Note: the PDK is modified. The flow below ran on ASAP7 with modified .lib files, in which the cells' delays, pin capacitances and power were randomly rescaled. The results are therefore not those of the original ASAP7. The other PDK files (.lef, .gds, wire RC) are unchanged.

<file path="config.mk">
export PLATFORM = asap7
export DESIGN_NAME = canvas_write_arbiter
export DESIGN_NICKNAME = d
export VERILOG_FILES = /design/src/rtl/canvas_write_arbiter.sv
export SDC_FILE = /design/constraint.sdc
export NUM_CORES = 1
export LEC_CHECK = 0
export ABC_AREA = 0
export BUFFER_PORTS_ARGS = -buffer_cell BUFx2_ASAP7_75t_R
export CORE_MARGIN = 3
export CORE_UTILIZATION = 28
export CORNER = WC
export DETAILED_ROUTE_END_ITERATION = 6
export PLACE_DENSITY = 0.57
export SYNTH_ARGS = -nofsm -noshare
export SYNTH_HDL_FRONTEND = slang
export SYNTH_SLANG_ARGS = --single-unit
export TNS_END_PERCENT = 1
export WC_NLDM_LIB_FILES = /design/modified/asap7sc7p5t_AO_RVT_SS_nldm_211120.lib /design/modified/asap7sc7p5t_INVBUF_RVT_SS_nldm_220122.lib /design/modified/asap7sc7p5t_OA_RVT_SS_nldm_211120.lib /design/modified/asap7sc7p5t_SIMPLE_RVT_SS_nldm_211120.lib /design/modified/asap7sc7p5t_SEQ_RVT_SS_nldm_220123.lib
</file>
<file path="constraint.sdc">
# times in ps, capacitances in fF
create_clock -name clock -period 1247 [get_ports clock]
set_input_delay 0 -clock clock [delete_from_list [all_inputs] [get_ports clock]]
set_output_delay 0 -clock clock [all_outputs]
set_load 1 [all_outputs]
</file>
<file path="src/rtl/canvas_write_arbiter.sv">
// rtl/canvas_write_arbiter.sv - pixel write arbiter for canvas clear sweep, brush and overlay
//
// Purpose: merges three pixel sources onto one registered VGA write port.
//    A full-canvas clear sweep has absolute priority; otherwise an overlay
//    request that has waited 7 cycles beats the brush, the brush beats a
//    fresh overlay request. Clipped writes are acknowledged but not plotted.
// Ports:
//    clock, reset                   single clock, async active-high reset
//    clr_req                        start a canvas clear (sampled in IDLE only)
//    brush_req/x/y/colour, brush_ack   brush write request, payload, grant
//    ovl_req/x/y/colour, ovl_ack       overlay write request, payload, grant
//    x, y, colour, plot             registered pixel write (one cycle after grant)
//    clearing                       clear sweep in progress
//    clr_done                       pulses with the final sweep pixel

module canvas_write_arbiter #(
   parameter logic [8:0]  CANVAS_X0 = 9'd89,
   parameter logic [8:0]  CANVAS_Y0 = 9'd33,
   parameter logic [8:0]  CANVAS_W  = 9'd140,
   parameter logic [8:0]  CANVAS_H  = 9'd196,
   parameter logic [14:0] BG_COLOUR = 15'h7FFF
) (
   input  logic        clock,
   input  logic        reset,
   input  logic        clr_req,
   input  logic        brush_req,
   input  logic [8:0]  brush_x,
   input  logic [8:0]  brush_y,
   input  logic [14:0] brush_colour,
   input  logic        ovl_req,
   input  logic [8:0]  ovl_x,
   input  logic [8:0]  ovl_y,
   input  logic [14:0] ovl_colour,
   output logic        brush_ack,
   output logic        ovl_ack,
   output logic [8:0]  x,
   output logic [8:0]  y,
   output logic [14:0] colour,
   output logic        plot,
   output logic        clearing,
   output logic        clr_done
);

   typedef enum logic {IDLE, CLEAR} state_t;

   // Inclusive canvas bounds, computed one bit wider so wide parameter
   // choices cannot wrap.
   localparam logic [9:0] X_HI = {1'b0, CANVAS_X0} + {1'b0, CANVAS_W} - 10'd1;
   localparam logic [9:0] Y_HI = {1'b0, CANVAS_Y0} + {1'b0, CANVAS_H} - 10'd1;

   state_t      state, state_nxt;
   logic [8:0]  cx, cy;
   logic [2:0]  ovl_wait;
   logic        sweep_last;
   logic        brush_in;
   logic        ovl_in;

   assign sweep_last = (cx == CANVAS_W - 9'd1) && (cy == CANVAS_H - 9'd1);

   assign brush_in = (brush_x >= CANVAS_X0) && ({1'b0, brush_x} <= X_HI) &&
                     (brush_y >= CANVAS_Y0) && ({1'b0, brush_y} <= Y_HI);

   assign ovl_in = (ovl_x < 9'd320) && (ovl_y < 9'd240);

   always_comb begin
      state_nxt = state;
      brush_ack = 1'b0;
      ovl_ack   = 1'b0;
      clearing  = (state == CLEAR);
      case (state)
         IDLE: begin
            // Acks are combinational, so gate them while reset is held.
            if (!reset) begin
               if (clr_req) begin
                  state_nxt = CLEAR;
               end else if (ovl_req && (ovl_wait == 3'd7 || !brush_req)) begin
                  ovl_ack = 1'b1;
               end else if (brush_req) begin
                  brush_ack = 1'b1;
               end
            end
         end
         CLEAR: begin
            if (sweep_last) begin
               state_nxt = IDLE;
            end
         end
         default: state_nxt = IDLE;
      endcase
   end

   always_ff @(posedge clock or posedge reset) begin
      if (reset) begin
         state    <= IDLE;
         cx       <= '0;
         cy       <= '0;
         ovl_wait <= '0;
         x        <= '0;
         y        <= '0;
         colour   <= '0;
         plot     <= 1'b0;
         clr_done <= 1'b0;
      end else begin
         state    <= state_nxt;
         plot     <= 1'b0;
         clr_done <= 1'b0;
         case (state)
            IDLE: begin
               if (clr_req) begin
                  cx <= '0;
                  cy <= '0;
               end
               if (ovl_ack) begin
                  ovl_wait <= '0;
               end else if (ovl_req && ovl_wait != 3'd7) begin
                  ovl_wait <= ovl_wait + 3'd1;
               end
               if (brush_ack) begin
                  x      <= brush_x;
                  y      <= brush_y;
                  colour <= brush_colour;
                  plot   <= brush_in;
               end
               if (ovl_ack) begin
                  x      <= ovl_x;
                  y      <= ovl_y;
                  colour <= ovl_colour;
                  plot   <= ovl_in;
               end
            end
            CLEAR: begin
               x        <= CANVAS_X0 + cx;
               y        <= CANVAS_Y0 + cy;
               colour   <= BG_COLOUR;
               plot     <= 1'b1;
               clr_done <= sweep_last;
               if (sweep_last) begin
                  cx <= '0;
                  cy <= '0;
               end else if (cx == CANVAS_W - 9'd1) begin
                  cx <= '0;
                  cy <= cy + 9'd1;
               end else begin
                  cx <= cx + 9'd1;
               end
            end
            default: ;
         endcase
      end
   end

endmodule

</file>
<file path="asap7_excerpts/config.mk">
# From asap7/config.mk (excerpt)
# A value set with ?= is a default, which the design's own settings replace.
export DONT_USE_CELLS          = *x1p*_ASAP7* *xp*_ASAP7*
export DONT_USE_CELLS          += SDF* ICG*
export PLACE_DENSITY ?= 0.60
export MIN_ROUTING_LAYER       ?= M2
export MIN_CLK_ROUTING_LAYER   ?= M4
export MAX_ROUTING_LAYER       ?= M7
</file>
<file path="asap7_excerpts/tech.lef">
# From asap7/lef/asap7_tech_1x_201209.lef (excerpt)
LAYER M1
  TYPE ROUTING ;
  DIRECTION VERTICAL ;
  PITCH 0.036 ;
  WIDTH 0.018 ;
END M1
LAYER M2
  TYPE ROUTING ;
  DIRECTION HORIZONTAL ;
  WIDTH 0.018 ;
  PITCH 0.045 0.036 ;
END M2
LAYER M3
  TYPE ROUTING ;
  DIRECTION VERTICAL ;
  PITCH 0.036 ;
  WIDTH 0.018 ;
END M3
LAYER M4
  TYPE ROUTING ;
  DIRECTION HORIZONTAL ;
  PITCH 0.048 ;
  WIDTH 0.024 ;
END M4
LAYER M5
  TYPE ROUTING ;
  DIRECTION VERTICAL ;
  PITCH 0.048 ;
  WIDTH 0.024 ;
END M5
LAYER M6
  TYPE ROUTING ;
  DIRECTION HORIZONTAL ;
  PITCH 0.064 ;
  WIDTH 0.032 ;
END M6
LAYER M7
  TYPE ROUTING ;
  DIRECTION VERTICAL ;
  PITCH 0.064 ;
  WIDTH 0.032 ;
  TYPE ROUTING ;
  DIRECTION VERTICAL ;
END M7
# From asap7/lef/asap7sc7p5t_28_R_1x_220121a.lef (excerpt)
SITE asap7sc7p5t
  CLASS CORE ;
  SIZE 0.054 BY 0.270 ;
END asap7sc7p5t
</file>
<file path="asap7_excerpts/setRC.tcl">
# From asap7/setRC.tcl (excerpt)
# kohm/um and fF/um, for estimates until the routed wires are extracted.
set_layer_rc -layer M2 -resistance 4.62311E-02 -capacitance 1.84542E-01
set_layer_rc -layer M3 -resistance 3.63251E-02 -capacitance 1.53955E-01
set_layer_rc -layer M4 -resistance 2.03083E-02 -capacitance 1.89434E-01
set_layer_rc -layer M5 -resistance 1.93005E-02 -capacitance 1.71593E-01
set_layer_rc -layer M6 -resistance 1.18619E-02 -capacitance 1.76146E-01
set_layer_rc -layer M7 -resistance 1.25311E-02 -capacitance 1.47030E-01
set_wire_rc -signal -resistance 3.23151E-02 -capacitance 1.73323E-01
set_wire_rc -clock -resistance 5.13971E-02 -capacitance 1.44549E-01
</file>
<file path="asap7_excerpts/modified/cells.lib">
/* modified .lib (not the original values) */
/* An excerpt, not the whole library; the values are the modified ones that the flow read. Cells:
   for some kinds of gate, the type with the most total area after synthesis of run 1. It also
   covers part of the worst setup path after synthesis of run 1. Delay tables are given for some
   arcs of that path, cut to the rows and columns near its slews and loads. Where several tables fit
   an arc's edges, the slowest sets its delay; tables that set no delay on this path are left out.
   Further tables are examples, with their first few index points only. All files have the units and
   conditions of the first. Everything else is left out. */
/* /design/modified/asap7sc7p5t_AO_RVT_SS_nldm_211120.lib (modified) */
library (asap7sc7p5t_AO_RVT_SS_nldm_211120) {
  delay_model : table_lookup;
  capacitive_load_unit (1,ff);
  leakage_power_unit : "1pW";
  time_unit : "1ps";
  voltage_unit : "1V";
  nom_voltage : 0.63;
  lu_table_template (delay_template_7x7_x1) {
    variable_1 : input_net_transition;
    variable_2 : total_output_net_capacitance;
  }
  power_lut_template (power_template_7x7_x1) {
    variable_1 : input_transition_time;
    variable_2 : total_output_net_capacitance;
  }
  cell (AO21x1_ASAP7_75t_R) {
    area : 0.08748;
    leakage_power () {
      value : 1340.28;
    }
    pin (Y) {
      direction : output;
      function : "(A1 * A2) + (B)";
      internal_power () {
        related_pin : "B";
        when : "(!A1 * !A2)";
        rise_power (power_template_7x7_x1) {
          index_1 ("5, 10");
          index_2 ("0.72, 1.44, 2.88");
          values ( \
            "0.100732, 0.104037, 0.106562", \
            "0.0978144, 0.101247, 0.104011" \
          );
        }
      }
    }
    pin (A1) {
      direction : input;
      capacitance : 0.632842;
    }
    pin (A2) {
      direction : input;
      capacitance : 0.64975;
    }
    pin (B) {
      direction : input;
      capacitance : 0.650843;
    }
  }
  cell (AO22x1_ASAP7_75t_R) {
    area : 0.13122;
    pin (Y) {
      direction : output;
      function : "(A1 * A2) + (B1 * B2)";
      timing () {
        related_pin : "A2";
        timing_sense : positive_unate;
        timing_type : combinational;
        when : "(A1 * !B1 * B2)";
        cell_rise (delay_template_7x7_x1) {
          index_1 ("20, 40, 80");
          index_2 ("0.72, 1.44, 2.88");
          values ( \
            "61.2705, 70.999, 88.2321", \
            "72.379, 82.1306, 99.3476", \
            "90.079, 100.098, 117.583" \
          );
        }
      }
    }
    pin (A1) {
      direction : input;
      capacitance : 0.42732;
    }
    pin (A2) {
      direction : input;
      capacitance : 0.468235;
    }
    pin (B1) {
      direction : input;
      capacitance : 0.454866;
    }
    pin (B2) {
      direction : input;
      capacitance : 0.486319;
    }
  }
}
/* /design/modified/asap7sc7p5t_INVBUF_RVT_SS_nldm_220122.lib (modified) */
library (asap7sc7p5t_INVBUF_RVT_SS_nldm_211120) {
  lu_table_template (delay_template_7x7_x1) {
    variable_1 : input_net_transition;
    variable_2 : total_output_net_capacitance;
  }
  cell (BUFx2_ASAP7_75t_R) {
    area : 0.0729;
    leakage_power () {
      value : 1056.1;
    }
    pin (Y) {
      direction : output;
      function : "A";
      timing () {
        related_pin : "A";
        timing_sense : positive_unate;
        timing_type : combinational;
        cell_rise (delay_template_7x7_x1) {
          index_1 ("20, 40, 80, 160");
          index_2 ("5.76, 11.52");
          values ( \
            "81.1602, 114.989", \
            "93.5307, 127.208", \
            "112.477, 146.391", \
            "138.622, 172.741" \
          );
        }
      }
    }
    pin (A) {
      direction : input;
      capacitance : 0.592605;
    }
  }
  cell (INVx1_ASAP7_75t_R) {
    area : 0.04374;
    leakage_power () {
      value : 565.726;
    }
    pin (Y) {
      direction : output;
      function : "!A";
      timing () {
        related_pin : "A";
        timing_sense : negative_unate;
        timing_type : combinational;
        cell_rise (delay_template_7x7_x1) {
          index_1 ("5, 10");
          index_2 ("11.52, 23.04, 46.08");
          values ( \
            "135.29, 261.136, 512.687", \
            "138.319, 264.145, 515.733" \
          );
        }
      }
    }
    pin (A) {
      direction : input;
      capacitance : 0.659793;
    }
  }
}
/* /design/modified/asap7sc7p5t_OA_RVT_SS_nldm_211120.lib (modified) */
library (asap7sc7p5t_OA_RVT_SS_nldm_211120) {
  lu_table_template (delay_template_7x7_x1) {
    variable_1 : input_net_transition;
    variable_2 : total_output_net_capacitance;
  }
  cell (OA211x2_ASAP7_75t_R) {
    area : 0.11664;
    pin (Y) {
      direction : output;
      function : "(A1 * B * C) + (A2 * B * C)";
      timing () {
        related_pin : "A1";
        timing_sense : positive_unate;
        timing_type : combinational;
        cell_rise (delay_template_7x7_x1) {
          index_1 ("40, 80, 160");
          index_2 ("1.44, 2.88, 5.76, 11.52");
          values ( \
            "48.538, 54.9962, 65.9056, 85.4219", \
            "59.4174, 65.9883, 76.9229, 96.4618", \
            "74.2894, 81.0469, 92.1645, 111.841" \
          );
        }
      }
    }
    pin (A1) {
      direction : input;
      capacitance : 0.543022;
    }
    pin (A2) {
      direction : input;
      capacitance : 0.577684;
    }
    pin (B) {
      direction : input;
      capacitance : 0.43793;
    }
    pin (C) {
      direction : input;
      capacitance : 0.450187;
    }
  }
  cell (OA22x2_ASAP7_75t_R) {
    area : 0.1458;
    leakage_power () {
      value : 1661.31;
    }
    pin (Y) {
      direction : output;
      function : "(A1 * B1) + (A1 * B2) + (A2 * B1) + (A2 * B2)";
    }
    pin (A1) {
      direction : input;
      capacitance : 0.606611;
    }
    pin (A2) {
      direction : input;
      capacitance : 0.652391;
    }
    pin (B1) {
      direction : input;
      capacitance : 0.5529;
    }
    pin (B2) {
      direction : input;
      capacitance : 0.616008;
    }
  }
}
/* /design/modified/asap7sc7p5t_SIMPLE_RVT_SS_nldm_211120.lib (modified) */
library (asap7sc7p5t_SIMPLE_RVT_SS_nldm_211120) {
  lu_table_template (delay_template_7x7_x1) {
    variable_1 : input_net_transition;
    variable_2 : total_output_net_capacitance;
  }
  power_lut_template (power_template_7x7_x1) {
    variable_1 : input_transition_time;
    variable_2 : total_output_net_capacitance;
  }
  cell (AND2x2_ASAP7_75t_R) {
    area : 0.08748;
    leakage_power () {
      value : 1739.01;
    }
    pin (Y) {
      direction : output;
      function : "(A * B)";
      timing () {
        related_pin : "B";
        timing_sense : positive_unate;
        timing_type : combinational;
        cell_rise (delay_template_7x7_x1) {
          index_1 ("20, 40, 80, 160");
          index_2 ("1.44, 2.88, 5.76");
          values ( \
            "35.4914, 41.6112, 52.4275", \
            "42.2869, 48.3817, 59.1743", \
            "52.2381, 58.5129, 69.5125", \
            "65.9191, 72.4475, 83.2604" \
          );
        }
      }
      internal_power () {
        related_pin : "B";
        rise_power (power_template_7x7_x1) {
          index_1 ("5, 10, 20");
          index_2 ("1.44, 2.88, 5.76");
          values ( \
            "0.148567, 0.155041, 0.16079", \
            "0.146751, 0.152795, 0.158701", \
            "0.142951, 0.148549, 0.154126" \
          );
        }
      }
    }
    pin (A) {
      direction : input;
      capacitance : 0.572795;
    }
    pin (B) {
      direction : input;
      capacitance : 0.627697;
    }
  }
  cell (AND3x1_ASAP7_75t_R) {
    area : 0.08748;
    pin (Y) {
      direction : output;
      function : "(A * B * C)";
      timing () {
        related_pin : "C";
        timing_sense : positive_unate;
        timing_type : combinational;
        cell_rise (delay_template_7x7_x1) {
          index_1 ("80, 160, 320");
          index_2 ("0.72, 1.44");
          values ( \
            "51.1285, 57.6711", \
            "61.2026, 68.0514", \
            "75.6157, 83.0416" \
          );
        }
      }
    }
    pin (A) {
      direction : input;
      capacitance : 0.702295;
    }
    pin (B) {
      direction : input;
      capacitance : 0.65425;
    }
    pin (C) {
      direction : input;
      capacitance : 0.653239;
    }
  }
  cell (NAND2x1_ASAP7_75t_R) {
    area : 0.08748;
    leakage_power () {
      value : 458.955;
    }
    pin (Y) {
      direction : output;
      function : "(!A) + (!B)";
      timing () {
        related_pin : "A";
        timing_sense : negative_unate;
        timing_type : combinational;
        cell_rise (delay_template_7x7_x1) {
          index_1 ("5, 10, 20");
          index_2 ("0.72, 1.44");
          values ( \
            "28.9847, 38.1754", \
            "32.1684, 41.438", \
            "39.0186, 48.2319" \
          );
        }
      }
    }
    pin (A) {
      direction : input;
      capacitance : 1.14687;
    }
    pin (B) {
      direction : input;
      capacitance : 1.14631;
    }
  }
  cell (NOR2x1_ASAP7_75t_R) {
    area : 0.08748;
    leakage_power () {
      value : 595.113;
    }
    pin (Y) {
      direction : output;
      function : "(!A * !B)";
      timing () {
        related_pin : "A";
        timing_sense : negative_unate;
        timing_type : combinational;
        cell_rise (delay_template_7x7_x1) {
          index_1 ("5, 10, 20");
          index_2 ("0.72, 1.44");
          values ( \
            "24.5427, 32.7268", \
            "27.4152, 35.6601", \
            "32.3879, 40.6944" \
          );
        }
      }
    }
    pin (A) {
      direction : input;
      capacitance : 1.07183;
    }
    pin (B) {
      direction : input;
      capacitance : 1.08945;
    }
  }
  cell (OR3x1_ASAP7_75t_R) {
    area : 0.08748;
    leakage_power () {
      value : 576.835;
    }
    pin (Y) {
      direction : output;
      function : "(A) + (B) + (C)";
      timing () {
        related_pin : "A";
        timing_sense : positive_unate;
        timing_type : combinational;
        cell_rise (delay_template_7x7_x1) {
          index_1 ("5, 10, 20");
          index_2 ("0.72, 1.44, 2.88");
          values ( \
            "20.5984, 25.8166, 35.816", \
            "22.4657, 27.7097, 37.7561", \
            "26.1897, 31.4059, 41.3382" \
          );
        }
      }
    }
    pin (A) {
      direction : input;
      capacitance : 0.702949;
    }
    pin (B) {
      direction : input;
      capacitance : 0.653956;
    }
    pin (C) {
      direction : input;
      capacitance : 0.654623;
    }
  }
  cell (TIEHIx1_ASAP7_75t_R) {
    area : 0.04374;
    leakage_power () {
      value : 0.507834;
    }
    pin (H) {
      direction : output;
      function : "1";
    }
  }
  cell (XNOR2x2_ASAP7_75t_R) {
    area : 0.16038;
    leakage_power () {
      value : 1803.98;
    }
    pin (Y) {
      direction : output;
      function : "(A * B) + (!A * !B)";
      timing () {
        related_pin : "A";
        timing_sense : positive_unate;
        timing_type : combinational;
        when : "B";
        cell_rise (delay_template_7x7_x1) {
          index_1 ("5, 10");
          index_2 ("1.44, 2.88, 5.76");
          values ( \
            "60.907, 72.1473, 91.5688", \
            "63.4346, 74.679, 94.1023" \
          );
        }
      }
    }
    pin (A) {
      direction : input;
      capacitance : 0.84806;
    }
    pin (B) {
      direction : input;
      capacitance : 0.807264;
    }
  }
}
/* /design/modified/asap7sc7p5t_SEQ_RVT_SS_nldm_220123.lib (modified) */
library (asap7sc7p5t_SEQ_RVT_SS_nldm_220123) {
  lu_table_template (delay_template_7x7) {
    variable_1 : input_net_transition;
    variable_2 : total_output_net_capacitance;
  }
  power_lut_template (passive_power_template_7x1) {
    variable_1 : input_transition_time;
  }
  cell (DFFASRHQNx1_ASAP7_75t_R) {
    area : 0.37908;
    leakage_power () {
      value : 2963.25;
    }
    pin (QN) {
      direction : output;
      function : "IQN";
      timing () {
        related_pin : "CLK";
        timing_sense : non_unate;
        timing_type : rising_edge;
        cell_rise (delay_template_7x7) {
          index_1 ("5, 10, 20");
          index_2 ("0.72, 1.44, 2.88");
          values ( \
            "95.7721, 106.098, 123.221", \
            "98.1114, 108.456, 125.574", \
            "102.834, 113.188, 130.308" \
          );
        }
      }
    }
    pin (CLK) {
      direction : input;
      capacitance : 0.538138;
      internal_power () {
        when : "(!D * !RESETN * !SETN * !QN)";
        rise_power (passive_power_template_7x1) {
          index_1 ("5, 10");
          values ( \
            "0.169814, 0.168557" \
          );
        }
      }
    }
    pin (D) {
      direction : input;
      capacitance : 0.654486;
    }
    pin (RESETN) {
      direction : input;
      capacitance : 0.872991;
    }
    pin (SETN) {
      direction : input;
      capacitance : 1.27275;
    }
    ff (IQN,IQNN) {
      clear : "!SETN";
      clocked_on : "CLK";
      next_state : "!D";
      preset : "!RESETN";
    }
  }
}
</file>
(results with the modified .lib)
Yosys cells after proc, flatten, opt, wreduce, memory -nomap -nowiden
Cells that the tools add are included.
Storage, ports and cells
  flip-flop bits (word level): 57
  input port bits: 71
  output and inout bits: 38
  logic and storage cells: 75
Cells by class
  $add $sub $neg: 5
  $lt $le $gt $ge: 6
  equal/unequal tests: 7
  mux-type cells: 35
  bitwise gates (word level): 1
  reduce and logical (&&, ||, !) cells: 12
Operators with widths (count)
  $mux 9: 9
  $pmux 9 s2: 4
  $mux 15: 2
  $pmux 15 s2: 1
  $add 9x1->9 const B: 2
  $eq 9x8->1 const B: 2
  $le 9x8->1 const B: 2
  $mux 1: 15
  $add 6x9->9 const A: 1
  $add 7x9->9 const A: 1
  $ge 9x6->1 const B: 1
  $ge 9x7->1 const B: 1
  $lt 9x8->1 const B: 1
  $lt 9x9->1 const B: 1
  $logic_and 1x1->1: 7
  $mux 3: 2
  $ne 3x3->1 const B: 2
  $pmux 1 s2: 2
  $reduce_and 2->1: 2
  $add 3x1->3 const B: 1
  $eq 3x3->1 const B: 1
  $ne 3x1->1 const B: 1
  $ne 2x2->1 const B: 1
  $reduce_bool 2->1: 1
  3 further kinds: 3

Logic depth before layout (Yosys ltp)
Gate-level depths: netlist of run 1.
  word-level depth: 10
  mapped depth: 7
  mapped depth without buffers: 5

Worst setup path after synthesis of run 1
OpenSTA, ideal clock, no wires.
  path kind: input to register
  from: input port reset
  to: register ovl_wait[2]
  library setup time: 51.4 ps
  arrival: 1008.0 ps
  required time: 1195.6 ps
  slack: 187.6 ps
  stages: 6
  buffers on the path: 1
  cells stage by stage: INVx1 -> AND3x1 -> BUFx2 -> OA211x2 -> AND2x2 -> AO22x1
On the way
  longest elaborated chain between the ends: 4
  elaborated cells between the ends (all ways): 5
  classes of those cells: 3 x mux; 2 x reduce/logical
RTL lines
  from (decl): RTL line 24  | input logic reset,
  $mux 1 *: RTL line 73  | if (!reset) begin
  $mux 1 *: RTL line 70  | case (state)
  $reduce_bool 2->1 (no line)
  $reduce_and 2->1 (no line)
  to (signal assigned): RTL line 116  | ovl_wait <= ovl_wait + 3'd1;
  to (decl): RTL line 53  | logic [2:0] ovl_wait;
Mark *: on every way between the ends. The rest lies on a longest branch, timed or not.
A chain may end at the register's enable or synchronous reset.

Worst setup path in the final report of run 1
  from: register ovl_wait[0]
  to: register y[3]
On the way
  longest elaborated chain between the ends: 9
  elaborated cells between the ends (all ways): 14
  classes of those cells: 2 x eq/ne; 10 x mux; 2 x reduce/logical
RTL lines
  $eq 3x3->1 *: RTL line 76  | end else if (ovl_req && (ovl_wait == 3'd7 || !brush_req)) begin
  $logic_or 1x1->1 *: RTL line 76
  $logic_and 1x1->1 *: RTL line 76
  $mux 1: RTL line 76
  $mux 1: RTL line 74  | if (clr_req) begin
  $mux 1: RTL line 73
  $mux 1: RTL line 70
  $mux 9: RTL line 124  | if (ovl_ack) begin
  $pmux 9 s2: RTL line 107  | case (state)
  to (signal assigned): RTL line 120  | y <= brush_y;
  to (signal assigned): RTL line 126  | y <= ovl_y;
  to (signal assigned): RTL line 133  | y <= CANVAS_Y0 + cy;
  to (decl): RTL line 37  | output logic [8:0] y,
Marked as above.

Use of the excerpt's cells after synthesis of run 1
Cells by type
  DFFASRHQNx1: count 57, area of all instances 21.608 um^2
  AO21x1: count 44, area of all instances 3.849 um^2
  AND2x2: count 34, area of all instances 2.974 um^2
  INVx1: count 57, area of all instances 2.493 um^2
  OA22x2: count 15, area of all instances 2.187 um^2
  XNOR2x2: count 12, area of all instances 1.925 um^2
  AND3x1: count 19, area of all instances 1.662 um^2
  BUFx2: count 21, area of all instances 1.531 um^2
  NOR2x1: count 16, area of all instances 1.400 um^2
  NAND2x1: count 14, area of all instances 1.225 um^2
  OR3x1: count 13, area of all instances 1.137 um^2
  OA211x2: count 5, area of all instances 0.583 um^2
  AO22x1: count 4, area of all instances 0.525 um^2
  TIEHIx1: count 1, area of all instances 0.044 um^2
  other types (22): count 95, area of all instances 11.037 um^2
  total: count 407, area of all instances 54.179 um^2

Cell delays on the worst setup path before layout of run 1
OpenSTA, ideal clock, no wires.
Launch
  path kind: input to register
  arrival at the input port: 0.0 ps
Arc by arc
  INVx1: timing arc A to Y, edges fall to rise, input transition 0.0 ps, fanout 59, load capacitance 51.06 fF, arc delay 564.0 ps
  AND3x1: timing arc C to Y, edges rise to rise, input transition 1237.3 ps, fanout 1, load capacitance 0.59 fF, arc delay 156.4 ps
  BUFx2: timing arc A to Y, edges rise to rise, input transition 49.6 ps, fanout 10, load capacitance 7.00 fF, arc delay 105.4 ps
  OA211x2: timing arc A1 to Y, edges rise to rise, input transition 100.3 ps, fanout 4, load capacitance 4.37 fF, arc delay 75.5 ps
  AND2x2: timing arc B to Y, edges rise to rise, input transition 44.3 ps, fanout 3, load capacitance 1.75 fF, arc delay 44.7 ps
  AO22x1: timing arc A2 to Y, edges rise to rise, input transition 23.0 ps, fanout 1, load capacitance 0.65 fF, arc delay 62.1 ps
End of the path
  arrival: 1008.0 ps
  required time: 1195.6 ps
  slack: 187.6 ps

(results with the modified .lib)
==> results of run 1 <==
## registers in the layout (all words and copies together), names as in the netlist
| signal | cells |
|---|---|
| ovl_wait | 3 |
| clearing | 1 |
| y | 9 |
| x | 9 |
| plot | 1 |
| cy | 9 |
| cx | 9 |
| clr_done | 1 |
| colour | 15 |
## Yosys cell counts (all sizes together) (8+ instances only)
cell / count
INV: 59
DFFASRHQN: 57
AO21: 44
AND2: 34
BUF: 26
AND3: 19
OA21: 19
NOR2: 16
OA22: 15
NAND2: 14
OAI21: 13
OR3: 13
OR2: 12
XNOR2: 12
AND4: 8
## layer usage
metal | GRT usage, % | share of wire (%) | vias to the layer above
M7 | 0 | 0 | -
M6 | 0 | 0 | 0
M5 | 1.71 | 4.0 | 0
M4 | 5.40 | 21 | 50
M3 | 9.27 | 42 | 356
M2 | 9.71 | 32 | 2670
M1 | - | - | 1944
## what timing repair did
item,in CTS,in global routing
hold endpoints to repair,75,5
hold buffers,135,10
gates resized for setup,0,0
## logic make-up (layout without fill, tap and decap cells)
group / after synthesis / in the layout / share of synthesized area (%)
AND/OR/NAND/NOR: 130 / 130 / 21.8
AO/OA/AOI/OAI: 122 / 122 / 25.9
buffers and inverters: 85 / 335 / 8.75
flip-flops: 57 / 57 / 39.9
XOR/XNOR: 12 / 12 / 3.55
other: 1 / 57 / 0.0807
## cell usage in the layout (no fill, tap or decap), drive strengths merged
master,n
AOI22,3
INV,63
AND3,19
DFFASRHQN,57
AOI221,3
OR4,6
TIEHI,57
NOR2,16
AOI21,2
OAI22,4
XNOR2,12
AND5,2
OA211,5
OR3,13
OA31,1
AO21,44
OAI21,13
AO32,3
AO22,4
OR2,12
OA22,15
OA21,19
AO222,1
OR5,6
AOI211,1
AND2,34
AO221,3
AND4,8
AO31,1
BUF,272
NAND2,14
## power by group through the flow
stage               clock (uW)  combinational [uW]  sequential (uW)
floorplan                    0                6.09             27.6
global placement             0                10.1             27.4
detailed placement           0                10.2             27.4
CTS                       38.1                13.9             26.5
global route              39.7                15.2             26.5
finish                    37.6                14.4             26.5
## through the flow
stage	setup slack, ps	instances
2_1_floorplan	188	463
3_3_place_gp	460	652
3_5_place_dp	451	652
4_1_cts	326	803
5_1_grt	287	813
6_report	317	813
## final cells by class
type                       count  area share (%)
clock buffer                  12            1.97
clock inverter                 4           0.409
inverter                      59            3.42
multi-input combinational    264            35.4
sequential                    57            27.6
tap                          100            3.72
tie                           57            3.18
timing repair buffer         260            24.3
## tightest hold or removal path: stages
cell and delay, ps:
BUFx2 49, AND3x1 33, AOI21x1 21, BUFx2 53
AOI22x1 28, BUFx2 62
## path summary, 6_finish.rpt
path                              from  endpoint  slack (ps)  depth (start not counted)
max                        ovl_wait[0]      y[3]         317                          8
min                         brush_y[3]      y[3]          12                          6
max reg2reg                ovl_wait[0]      y[3]         317                          8
min reg2reg                      cy[2]     cy[2]         128                          1
max in group asynchronous        reset     cy[1]         931                          5
min in group asynchronous        reset      y[5]          16                          4
==> results.sh, run 1 <==
export IMPL_port_buffers=108
export IMPL_post_cts_setup_buffers=0
export IMPL_cts_tree="done"
export IMPL_regArea_um2=21.6
export IMPL_synth_warnings=1
export IMPL_cts_sinks=57
export IMPL_core_area_um2=187
export IMPL_wl_m3_um=727
export IMPL_crit_fanout=22
export IMPL_num_vias=5020
export IMPL_syn_avg_cell_area_um2=0.133
export IMPL_wl_m4_um=366
export IMPL_synth_cells=407
export IMPL_rows=50
export IMPL_cts_htree_levels=3
export IMPL_run_status="finished, final reports clean"
export IMPL_combPwrFrac_pct=18.3
export IMPL_finalInstanceArea_um2=78.4
export IMPL_grt_max_degree=33
export IMPL_drive_gt1_share_pct=53.2
export IMPL_yosysSeqAreaShare_pct=39.9
export IMPL_critPathMostFrequentCell="BUFx2"
export IMPL_pwr_share_clk_pct=47.9
export IMPL_finalHoldViolCount=0
export IMPL_slew_viol_final=0
export IMPL_path_class="register to register"
export IMPL_drtAntennaViolNets=0
export IMPL_fmax_mhz=1080
export IMPL_slew_headroom_pct=20.0
export IMPL_worstPathCellList="OA31x2 > OR5x1 > BUFx2 > AND3x1 > AOI21x1 > BUFx2 > AOI22x1 > BUFx2"
export IMPL_grt_pass1_vias=4845
export IMPL_die_width_um=19.9
export IMPL_fillers=959
export IMPL_fin_skew_ps=15.3
export IMPL_wl_um=1720
export IMPL_routed_via_density=6.17
export IMPL_hpwlAfterDp_um=1330
export IMPL_synthFlopType="DFFASRHQNx1"
export IMPL_final_nets=779
export IMPL_clk_pin_slew_ps=68
export IMPL_switching_share_pct=33.7
export IMPL_numCtsBuffers=9
export IMPL_place_congestion=0.569
export IMPL_synthesis_area_um2=54.2
export IMPL_synth_area_top_cells="DFFASRHQNx1, AO21x1, AND2x2, INVx1, OA22x2"
export IMPL_cp_top_family="buffers and inverters"
export IMPL_area_delta_synth_final_pct=44.7
export IMPL_hold_slack_ps=11.8
export IMPL_leakagePower_uw=0.624
export IMPL_max_cap_viol_count=0
export IMPL_worstMarginPinSlew_ps=256
export IMPL_clock_latency_ps=191
export IMPL_fin_crit_sh_pct=74.6
export IMPL_post_route_util_pct=41.8
export IMPL_synth_top_area_share_pct=39.9
export IMPL_holdCritPathClass="primary input to register"
export IMPL_setup_viol=0
export IMPL_chipHeight_um=19.9
export IMPL_grt_overflow_total=0
export IMPL_synth_cell_types=36
export IMPL_p_int_uw=51.4
export IMPL_p_per_area_nw_per_um2=1000
export IMPL_irDropWorstVdd_v=0.000446
export IMPL_finalPower_uw=78.5
export IMPL_setup_worst_path_end_class="register"
export IMPL_arrival_ps=1086
export IMPL_rsz0062_at_grt="false"
export IMPL_cts_root_buffer="BUFx4"
export IMPL_dieArea_um2=396
export IMPL_route_detailed_drc=0
export IMPL_drt_wirelength_per_cell_um=2.11
export IMPL_async_flop_share_pct=100
export IMPL_m2Wirelength_um=553
export IMPL_multi_input_area_um2=27.8
export IMPL_initial_utilization_pct=28.9
export IMPL_critical_path_buf_inv_count=3
export IMPL_drt_iter0_markers=166
export IMPL_cp_start_kind="register"
export IMPL_crit_path_max_incr_delay_ps=201
export IMPL_pwr_share_seq_pct=33.7
export IMPL_placed_cell_area_um2=66.0
export IMPL_dr_pass1_iters=4
export IMPL_synth_top_area_cell="DFFASRHQNx1"
export IMPL_diodes=0
export IMPL_worst_ep_required_time_ps=1403
export IMPL_grt_usage_pct=5.25
export IMPL_p_switching_uw=26.4
export IMPL_slowest_stage="BUFx2"
export IMPL_grt_pass1_wl_um=2580
export IMPL_final_setup_tns_ps=0
export IMPL_io_pins=109
export IMPL_ctsLongestPathBuffers=2
export IMPL_min_period_ps=930
export IMPL_ys_seq_elements=57
Note: power is estimated with default switching activity, not from simulation.
==> inputs of run 2 (changes only) <==
--- a/config.mk
+++ b/config.mk
@@ -5,7 +5,7 @@
 export SDC_FILE = /design/constraint.sdc
 export NUM_CORES = 1
 export LEC_CHECK = 0
-export ABC_AREA = 0
+export ABC_AREA = 1
 export BUFFER_PORTS_ARGS = -buffer_cell BUFx2_ASAP7_75t_R
 export CORE_MARGIN = 3
 export CORE_UTILIZATION = 28
==> constraint.sdc (replaced) <==
# times in ps, capacitances in fF
create_clock -name clock -period 960 [get_ports clock]
set_input_delay 0 -clock clock [delete_from_list [all_inputs] [get_ports clock]]
set_output_delay 0 -clock clock [all_outputs]
set_load 1 [all_outputs]
(results with the modified .lib)
==> run 2 against run 1 <==
Clock power grew 9.3%. Worst setup slack got worse by 270 ps. Cell count increased by 16%. Wire length rose by 9.7%. Cell area rose by 12%. Clock-buffer cell count fell by 2. Worst hold slack worse by 4.4 ps. Area after synthesis rose by 12%. Register-to-register slack worse by 270 ps. Sequential share of layout area shrank 3.0 points. Total power rose to 4.0 times the previous value. Sequential power rose to 3.3 times the previous value. Largest power group is now combinational cells.
==> results.sh, run 2 <==
export IMPL_critPathMostFrequentCell="BUFx2"
export IMPL_timing_rr_end="colour[9]"
export IMPL_post_cts_setup_buffers=0
export IMPL_area_delta_synth_final_pct=45.4
export IMPL_dr_pass1_iters=3
export IMPL_rsz0062_at_grt="false"
export IMPL_irDropWorstVdd_v=0.000893
export IMPL_synth_top_area_cell="DFFASRHQNx1"
export IMPL_syn_avg_cell_area_um2=0.127
export IMPL_chipHeight_um=20.7
export IMPL_r2r_slack_ps=46
export IMPL_m2Wirelength_um=684
export IMPL_fin_skew_ps=15.3
export IMPL_hpwlAfterDp_um=1430
export IMPL_holdCritPathClass="primary input to register"
export IMPL_wl_um=1880
export IMPL_wl_m4_um=130
export IMPL_grt_max_degree=31
export IMPL_startpoint="clearing"
export IMPL_yosys_cell_count_top_type="OAI21x1"
export IMPL_cts_tree="done"
export IMPL_fin_crit_sh_pct=95.2
export IMPL_min_period_ps=914
export IMPL_worst_ep_required_time_ps=1119
export IMPL_worstMarginPinSlew_ps=267
export IMPL_numCtsBuffers=9
export IMPL_async_flop_share_pct=100
export IMPL_critical_path_buf_inv_count=5
export IMPL_largest_register_ffs=15
export IMPL_arrival_ps=1072
export IMPL_synthesis_area_um2=60.4
export IMPL_ys_seq_elements=57
export IMPL_synth_area_top_cells="DFFASRHQNx1, OAI21x1, AND2x2, OA21x2, INVx1"
export IMPL_io_pins=109
export IMPL_synth_cells=475
export IMPL_reg2reg_depth=10
export IMPL_drtAntennaViolNets=0
export IMPL_cp_start_kind="register"
export IMPL_initial_utilization_pct=28.9
export IMPL_largest_register="colour"
export IMPL_final_cell_mix="BUFx2, OAI21x1, INVx1"
export IMPL_drive_gt1_share_pct=53.5
export IMPL_routed_via_density=6.00
export IMPL_yosysSeqAreaShare_pct=35.7
export IMPL_post_route_util_pct=42.0
export IMPL_slew_viol_final=0
export IMPL_leakagePower_uw=0.626
export IMPL_grt_overflow_total=0
export IMPL_finalHoldViolCount=0
export IMPL_grt_pass1_wl_um=2780
export IMPL_synth_common_cells="OAI21x1, INVx1, DFFASRHQNx1, AND2x2, OR3x1"
export IMPL_cp_top_family="buffers and inverters"
export IMPL_cts_htree_levels=3
export IMPL_grt_usage_pct=5.12
export IMPL_synth_cell_types=30
export IMPL_dieArea_um2=428
export IMPL_cts_sinks=57
export IMPL_setup_viol=0
export IMPL_synth_warnings=1
export IMPL_wl_m3_um=884
export IMPL_final_cell_count_no_fill=944
export IMPL_drt_wirelength_per_cell_um=1.99
export IMPL_die_width_um=20.7
export IMPL_final_nets=904
export IMPL_core_area_um2=209
export IMPL_crit_end="colour[9]"
export IMPL_ctsLongestPathBuffers=2
export IMPL_place_inst=726
export IMPL_rows=53
export IMPL_place_congestion=0.533
export IMPL_synthFlopType="DFFASRHQNx1"
export IMPL_final_setup_tns_ps=0
export IMPL_diodes=0
export IMPL_slowest_stage="DFFASRHQNx1"
export IMPL_worstPathCellList="AND3x1 > AND3x4 > INVx4 > BUFx2 > AND2x2 > BUFx2 > OAI21x1 > BUFx2 > OAI21x1 > BUFx2"
export IMPL_setup_worst_path_end_class="register"
export IMPL_fmax_mhz=1090
export IMPL_grt_pass1_vias=5406
export IMPL_port_buffers=108
export IMPL_p_per_area_nw_per_um2=3530
export IMPL_drt_iter0_markers=103
export IMPL_worstHoldStart="ovl_x[3]"
export IMPL_path_class="register to register"
export IMPL_clk_pin_slew_ps=67
export IMPL_clock_latency_ps=191
export IMPL_route_detailed_drc=0
export IMPL_crit_path_max_incr_delay_ps=185
export IMPL_cp_depth=10
export IMPL_crit_fanout=28
export IMPL_run_status="finished, final reports clean"
export IMPL_r2r_start="clearing"
export IMPL_max_cap_viol_count=0
export IMPL_cts_root_buffer="BUFx4"
export IMPL_final_common_cell="BUFx2"
export IMPL_num_vias=5668
export IMPL_fillers=1091
export IMPL_slew_headroom_pct=16.7
export IMPL_synth_top_area_share_pct=35.7
## run 2: per-layer routing
layer,GRT usage (%),up-vias,share of wire [%]
M6,0,0,0
M3,9.63,316,47
M2,10.4,3033,36
M1,-,2226,-
M7,0,-,0
M4,1.28,93,6.9
M5,3.83,0,9.7
## run 2: worst min-delay path by stage
stage / depth (start not counted) / end
4_1_cts: 3 / cx[8]
2_1_floorplan: 2 / plot
5_1_grt: 7 / x[3]
3_3_place_gp: 2 / ovl_wait[2]
3_5_place_dp: 2 / ovl_wait[2]
6_report: 7 / x[3]
## run 2: cell type report
type                            count  area [um2]  area share, %
Tie cell                           57        2.49           2.84
Clock inverter                      6       0.437          0.498
Timing Repair Buffer              320        23.5           26.8
Sequential cell                    57        21.6           24.6
Multi-Input combinational cell    310        32.1           36.5
Inverter                           78        3.62           4.11
Tap cell                          106        3.09           3.52
Clock buffer                       10        1.04           1.18
## run 2: cell families (layout without fill, tap and decap cells)
logic type	after synthesis	after routing	synth area share, %
DFF	57	57	35.7
xor gates and xnor gates	2	2	0.531
buffers and inverters	107	414	11.1
other	1	57	0.0724
AOI/OAI and AO/OA	164	164	31.4
and+or+nand+nor	144	144	21.2
## run 2: worst reg2reg max path: stages, from the launching register on
cell and delay (ps):
DFFASRHQNx1 185, AND3x1 60, AND3x4 86, INVx4 134, BUFx2 148, AND2x2 52
BUFx2 53, OAI21x1 17, BUFx2 71, OAI21x1 15, BUFx2 61
## run 2: stage by stage
step | instance area [um2] | hold slack [ps] | worst slack [ps] | power, uW
after floorplan | 62.9 | 7.88 | 188 | 210
after global placement | 71.6 | 83.8 | 212 | 239
after detailed placement | 71.6 | 84.4 | 200 | 241
after CTS | 84.3 | -99.4 | 23.6 | 307
after global routing | 87.9 | 1.16 | 26.8 | 325
final | 87.9 | 7.40 | 46.2 | 311
## run 2: what timing repair did
action | in CTS | in global routing
hold buffers | 152 | 50
setup endpoints to repair | 0 | 2
hold endpoints to repair | 71 | 44
## run 2: report_power, final
group	switching [uW]	total [uW]	leakage [uW]	internal, uW
registers	23.0	86.8	0.102	63.7
clock network	25.5	41.1	0.0145	15.5
logic	84.8	183	0.509	97.4
total	133	311	0.626	177
==> inputs of run 3 (changes only) <==
--- a/config.mk
+++ b/config.mk
@@ -8,10 +8,10 @@
 export ABC_AREA = 1
 export BUFFER_PORTS_ARGS = -buffer_cell BUFx2_ASAP7_75t_R
 export CORE_MARGIN = 3
-export CORE_UTILIZATION = 28
+export CORE_UTILIZATION = 29
 export CORNER = WC
 export DETAILED_ROUTE_END_ITERATION = 6
-export PLACE_DENSITY = 0.57
+export PLACE_DENSITY = 0.58
 export SYNTH_ARGS = -nofsm -noshare
 export SYNTH_HDL_FRONTEND = slang
 export SYNTH_SLANG_ARGS = --single-unit
(results with the modified .lib)
==> run 3 against run 2 <==
Cell area is 1.3% lower. Total power is 0.13% higher. Sequential cell count stayed put. Via count is 0.26% lower. Die area is 2.5% lower. Sequential share of layout area is 0.32 points higher. Largest cell class unchanged. Largest power group unchanged.
==> results.sh, run 3 (synthesis results as in run 2) <==
export IMPL_numCtsBuffers=9
export IMPL_critPathMostFrequentCell="BUFx2"
export IMPL_worstPathCellList="AND3x1 > AND3x4 > INVx4 > AND2x2 > BUFx2 > OAI21x1 > BUFx2 > OAI21x1 > BUFx2"
export IMPL_fillers=1041
export IMPL_setup_viol=0
export IMPL_final_common_cell="BUFx2"
export IMPL_drt_iter0_markers=57
export IMPL_r2r_slack_ps=42
export IMPL_route_detailed_drc=0
export IMPL_clock_latency_ps=190
export IMPL_r2r_start="clearing"
export IMPL_grt_usage_pct=5.42
export IMPL_reg2reg_depth=9
export IMPL_io_pins=109
export IMPL_slew_viol_final=0
export IMPL_diodes=0
export IMPL_worstMarginPinSlew_ps=244
export IMPL_leakagePower_uw=0.616
export IMPL_holdCritPathClass="primary input to register"
export IMPL_final_cell_mix="BUFx2, OAI21x1, INVx1"
export IMPL_slew_headroom_pct=23.8
export IMPL_timing_rr_end="colour[2]"
export IMPL_rows=52
export IMPL_worst_ep_required_time_ps=1143
export IMPL_preCtsSetupSlack_ps=180
export IMPL_fin_skew_ps=14.6
export IMPL_cts_htree_levels=3
export IMPL_largest_register="colour"
export IMPL_path_class="register to register"
export IMPL_grt_pass1_vias=5275
export IMPL_initial_utilization_pct=30.0
export IMPL_setup_worst_path_end_class="register"
export IMPL_finalPower_uw=311
export IMPL_post_route_util_pct=43.0
export IMPL_crit_path_max_incr_delay_ps=206
export IMPL_fin_crit_sh_pct=95.7
export IMPL_grt_overflow_total=0
export IMPL_cts_tree="done"
export IMPL_routed_via_density=6.10
export IMPL_grt_max_degree=41
export IMPL_min_period_ps=918
export IMPL_m2Wirelength_um=679
export IMPL_chipHeight_um=20.4
export IMPL_wl_m3_um=873
export IMPL_drt_wirelength_per_cell_um=2.06
export IMPL_num_vias=5653
export IMPL_slowest_stage="DFFASRHQNx1"
export IMPL_hold_slack_ps=3.70
export IMPL_wl_um=1910
export IMPL_max_cap_viol_count=0
export IMPL_dieArea_um2=418
export IMPL_cp_top_family="buffers and inverters"
export IMPL_cts_sinks=57
export IMPL_grt_pass1_wl_um=2840
export IMPL_min_to="colour[5]"
export IMPL_core_area_um2=202
export IMPL_cp_start_kind="register"
export IMPL_hold_path_depth=6
export IMPL_drive_gt1_share_pct=52.6
export IMPL_worstHoldStart="ovl_colour[5]"
export IMPL_irDropWorstVdd_v=0.000874
export IMPL_p_per_area_nw_per_um2=3580
export IMPL_crit_fanout=40
export IMPL_finalHoldViolCount=0
export IMPL_port_buffers=108
export IMPL_largest_register_ffs=15
export IMPL_final_setup_tns_ps=0
export IMPL_worst_slack_ps=41.7
export IMPL_ctsLongestPathBuffers=2
export IMPL_clk_pin_slew_ps=66
export IMPL_run_status="finished, final reports clean"
export IMPL_place_congestion=0.551
export IMPL_dr_pass1_iters=4
export IMPL_drtAntennaViolNets=0
export IMPL_die_width_um=20.4
export IMPL_area_delta_synth_final_pct=43.6
export IMPL_wl_m4_um=182
export IMPL_fmax_mhz=1090
export IMPL_hpwlAfterDp_um=1420
export IMPL_arrival_ps=1101
export IMPL_final_nets=889
export IMPL_rsz0062_at_grt="false"
export IMPL_cts_root_buffer="BUFx4"
export IMPL_critical_path_buf_inv_count=4
## run 3: cell types whose count changed in the layout (fill, tap and decap cells not counted), sizes merged
cell / change
BUF: -13
INV: -3
## run 3: per-layer routing
metal | vias up | track usage [%]
M1 | 2195 | -
M2 | 3048 | 11.4
M3 | 319 | 9.90
M4 | 89 | 1.76
M5 | 2 | 3.65
M6 | 0 | 0
M7 | - | 0
## run 3: timing repair
item                                    4_1_cts  5_1_grt
endpoints found under the hold margin        74       27
endpoints found under the setup margin        0        3
setup buffers                                 0        0
hold buffers                                150       42
## run 3: metrics by stage
stage	cells	area [um2]
5_1_grt	926	86.8
3_3_place_gp	719	71.3
3_5_place_dp	719	71.3
2_1_floorplan	531	62.9
6_report	926	86.8
4_1_cts	884	83.7
## run 3: how the worst max path moves through the flow
stage | slack, ps | endpoint | from | cells past startpoint
floorplan | 188 | y[4] | reset | 8
global placement | 195 | y[0] | clearing | 6
detailed placement | 180 | x[0] | clearing | 6
CTS | 41 | colour[2] | clearing | 9
global route | 22 | colour[2] | clearing | 8
finish | 42 | colour[2] | clearing | 9
## run 3: power breakdown
| part | internal (uW) | switching [uW] | leakage [uW] |
|---|---|---|---|
| clock | 16.4 | 24.8 | 0.0135 |
| combinational | 96.9 | 85.6 | 0.500 |
| sequential | 63.7 | 23.0 | 0.102 |
## run 3: layout make-up
cell class,instances,area [um2],share of cell area [%]
multi-input combinational,310,32.1,37.0
timing repair buffer,305,22.5,25.9
sequential,57,21.6,24.9
inverter,78,3.62,4.17
tap,104,3.03,3.49
tie,57,2.49,2.87
clock buffer,12,1.22,1.41
clock inverter,3,0.219,0.252
## run 3: tightest hold or removal path: stages
cell and delay (ps):
BUFx2 42, AO21x1 58, OAI21x1 19, BUFx2 53, OAI21x1 14, BUFx2 51
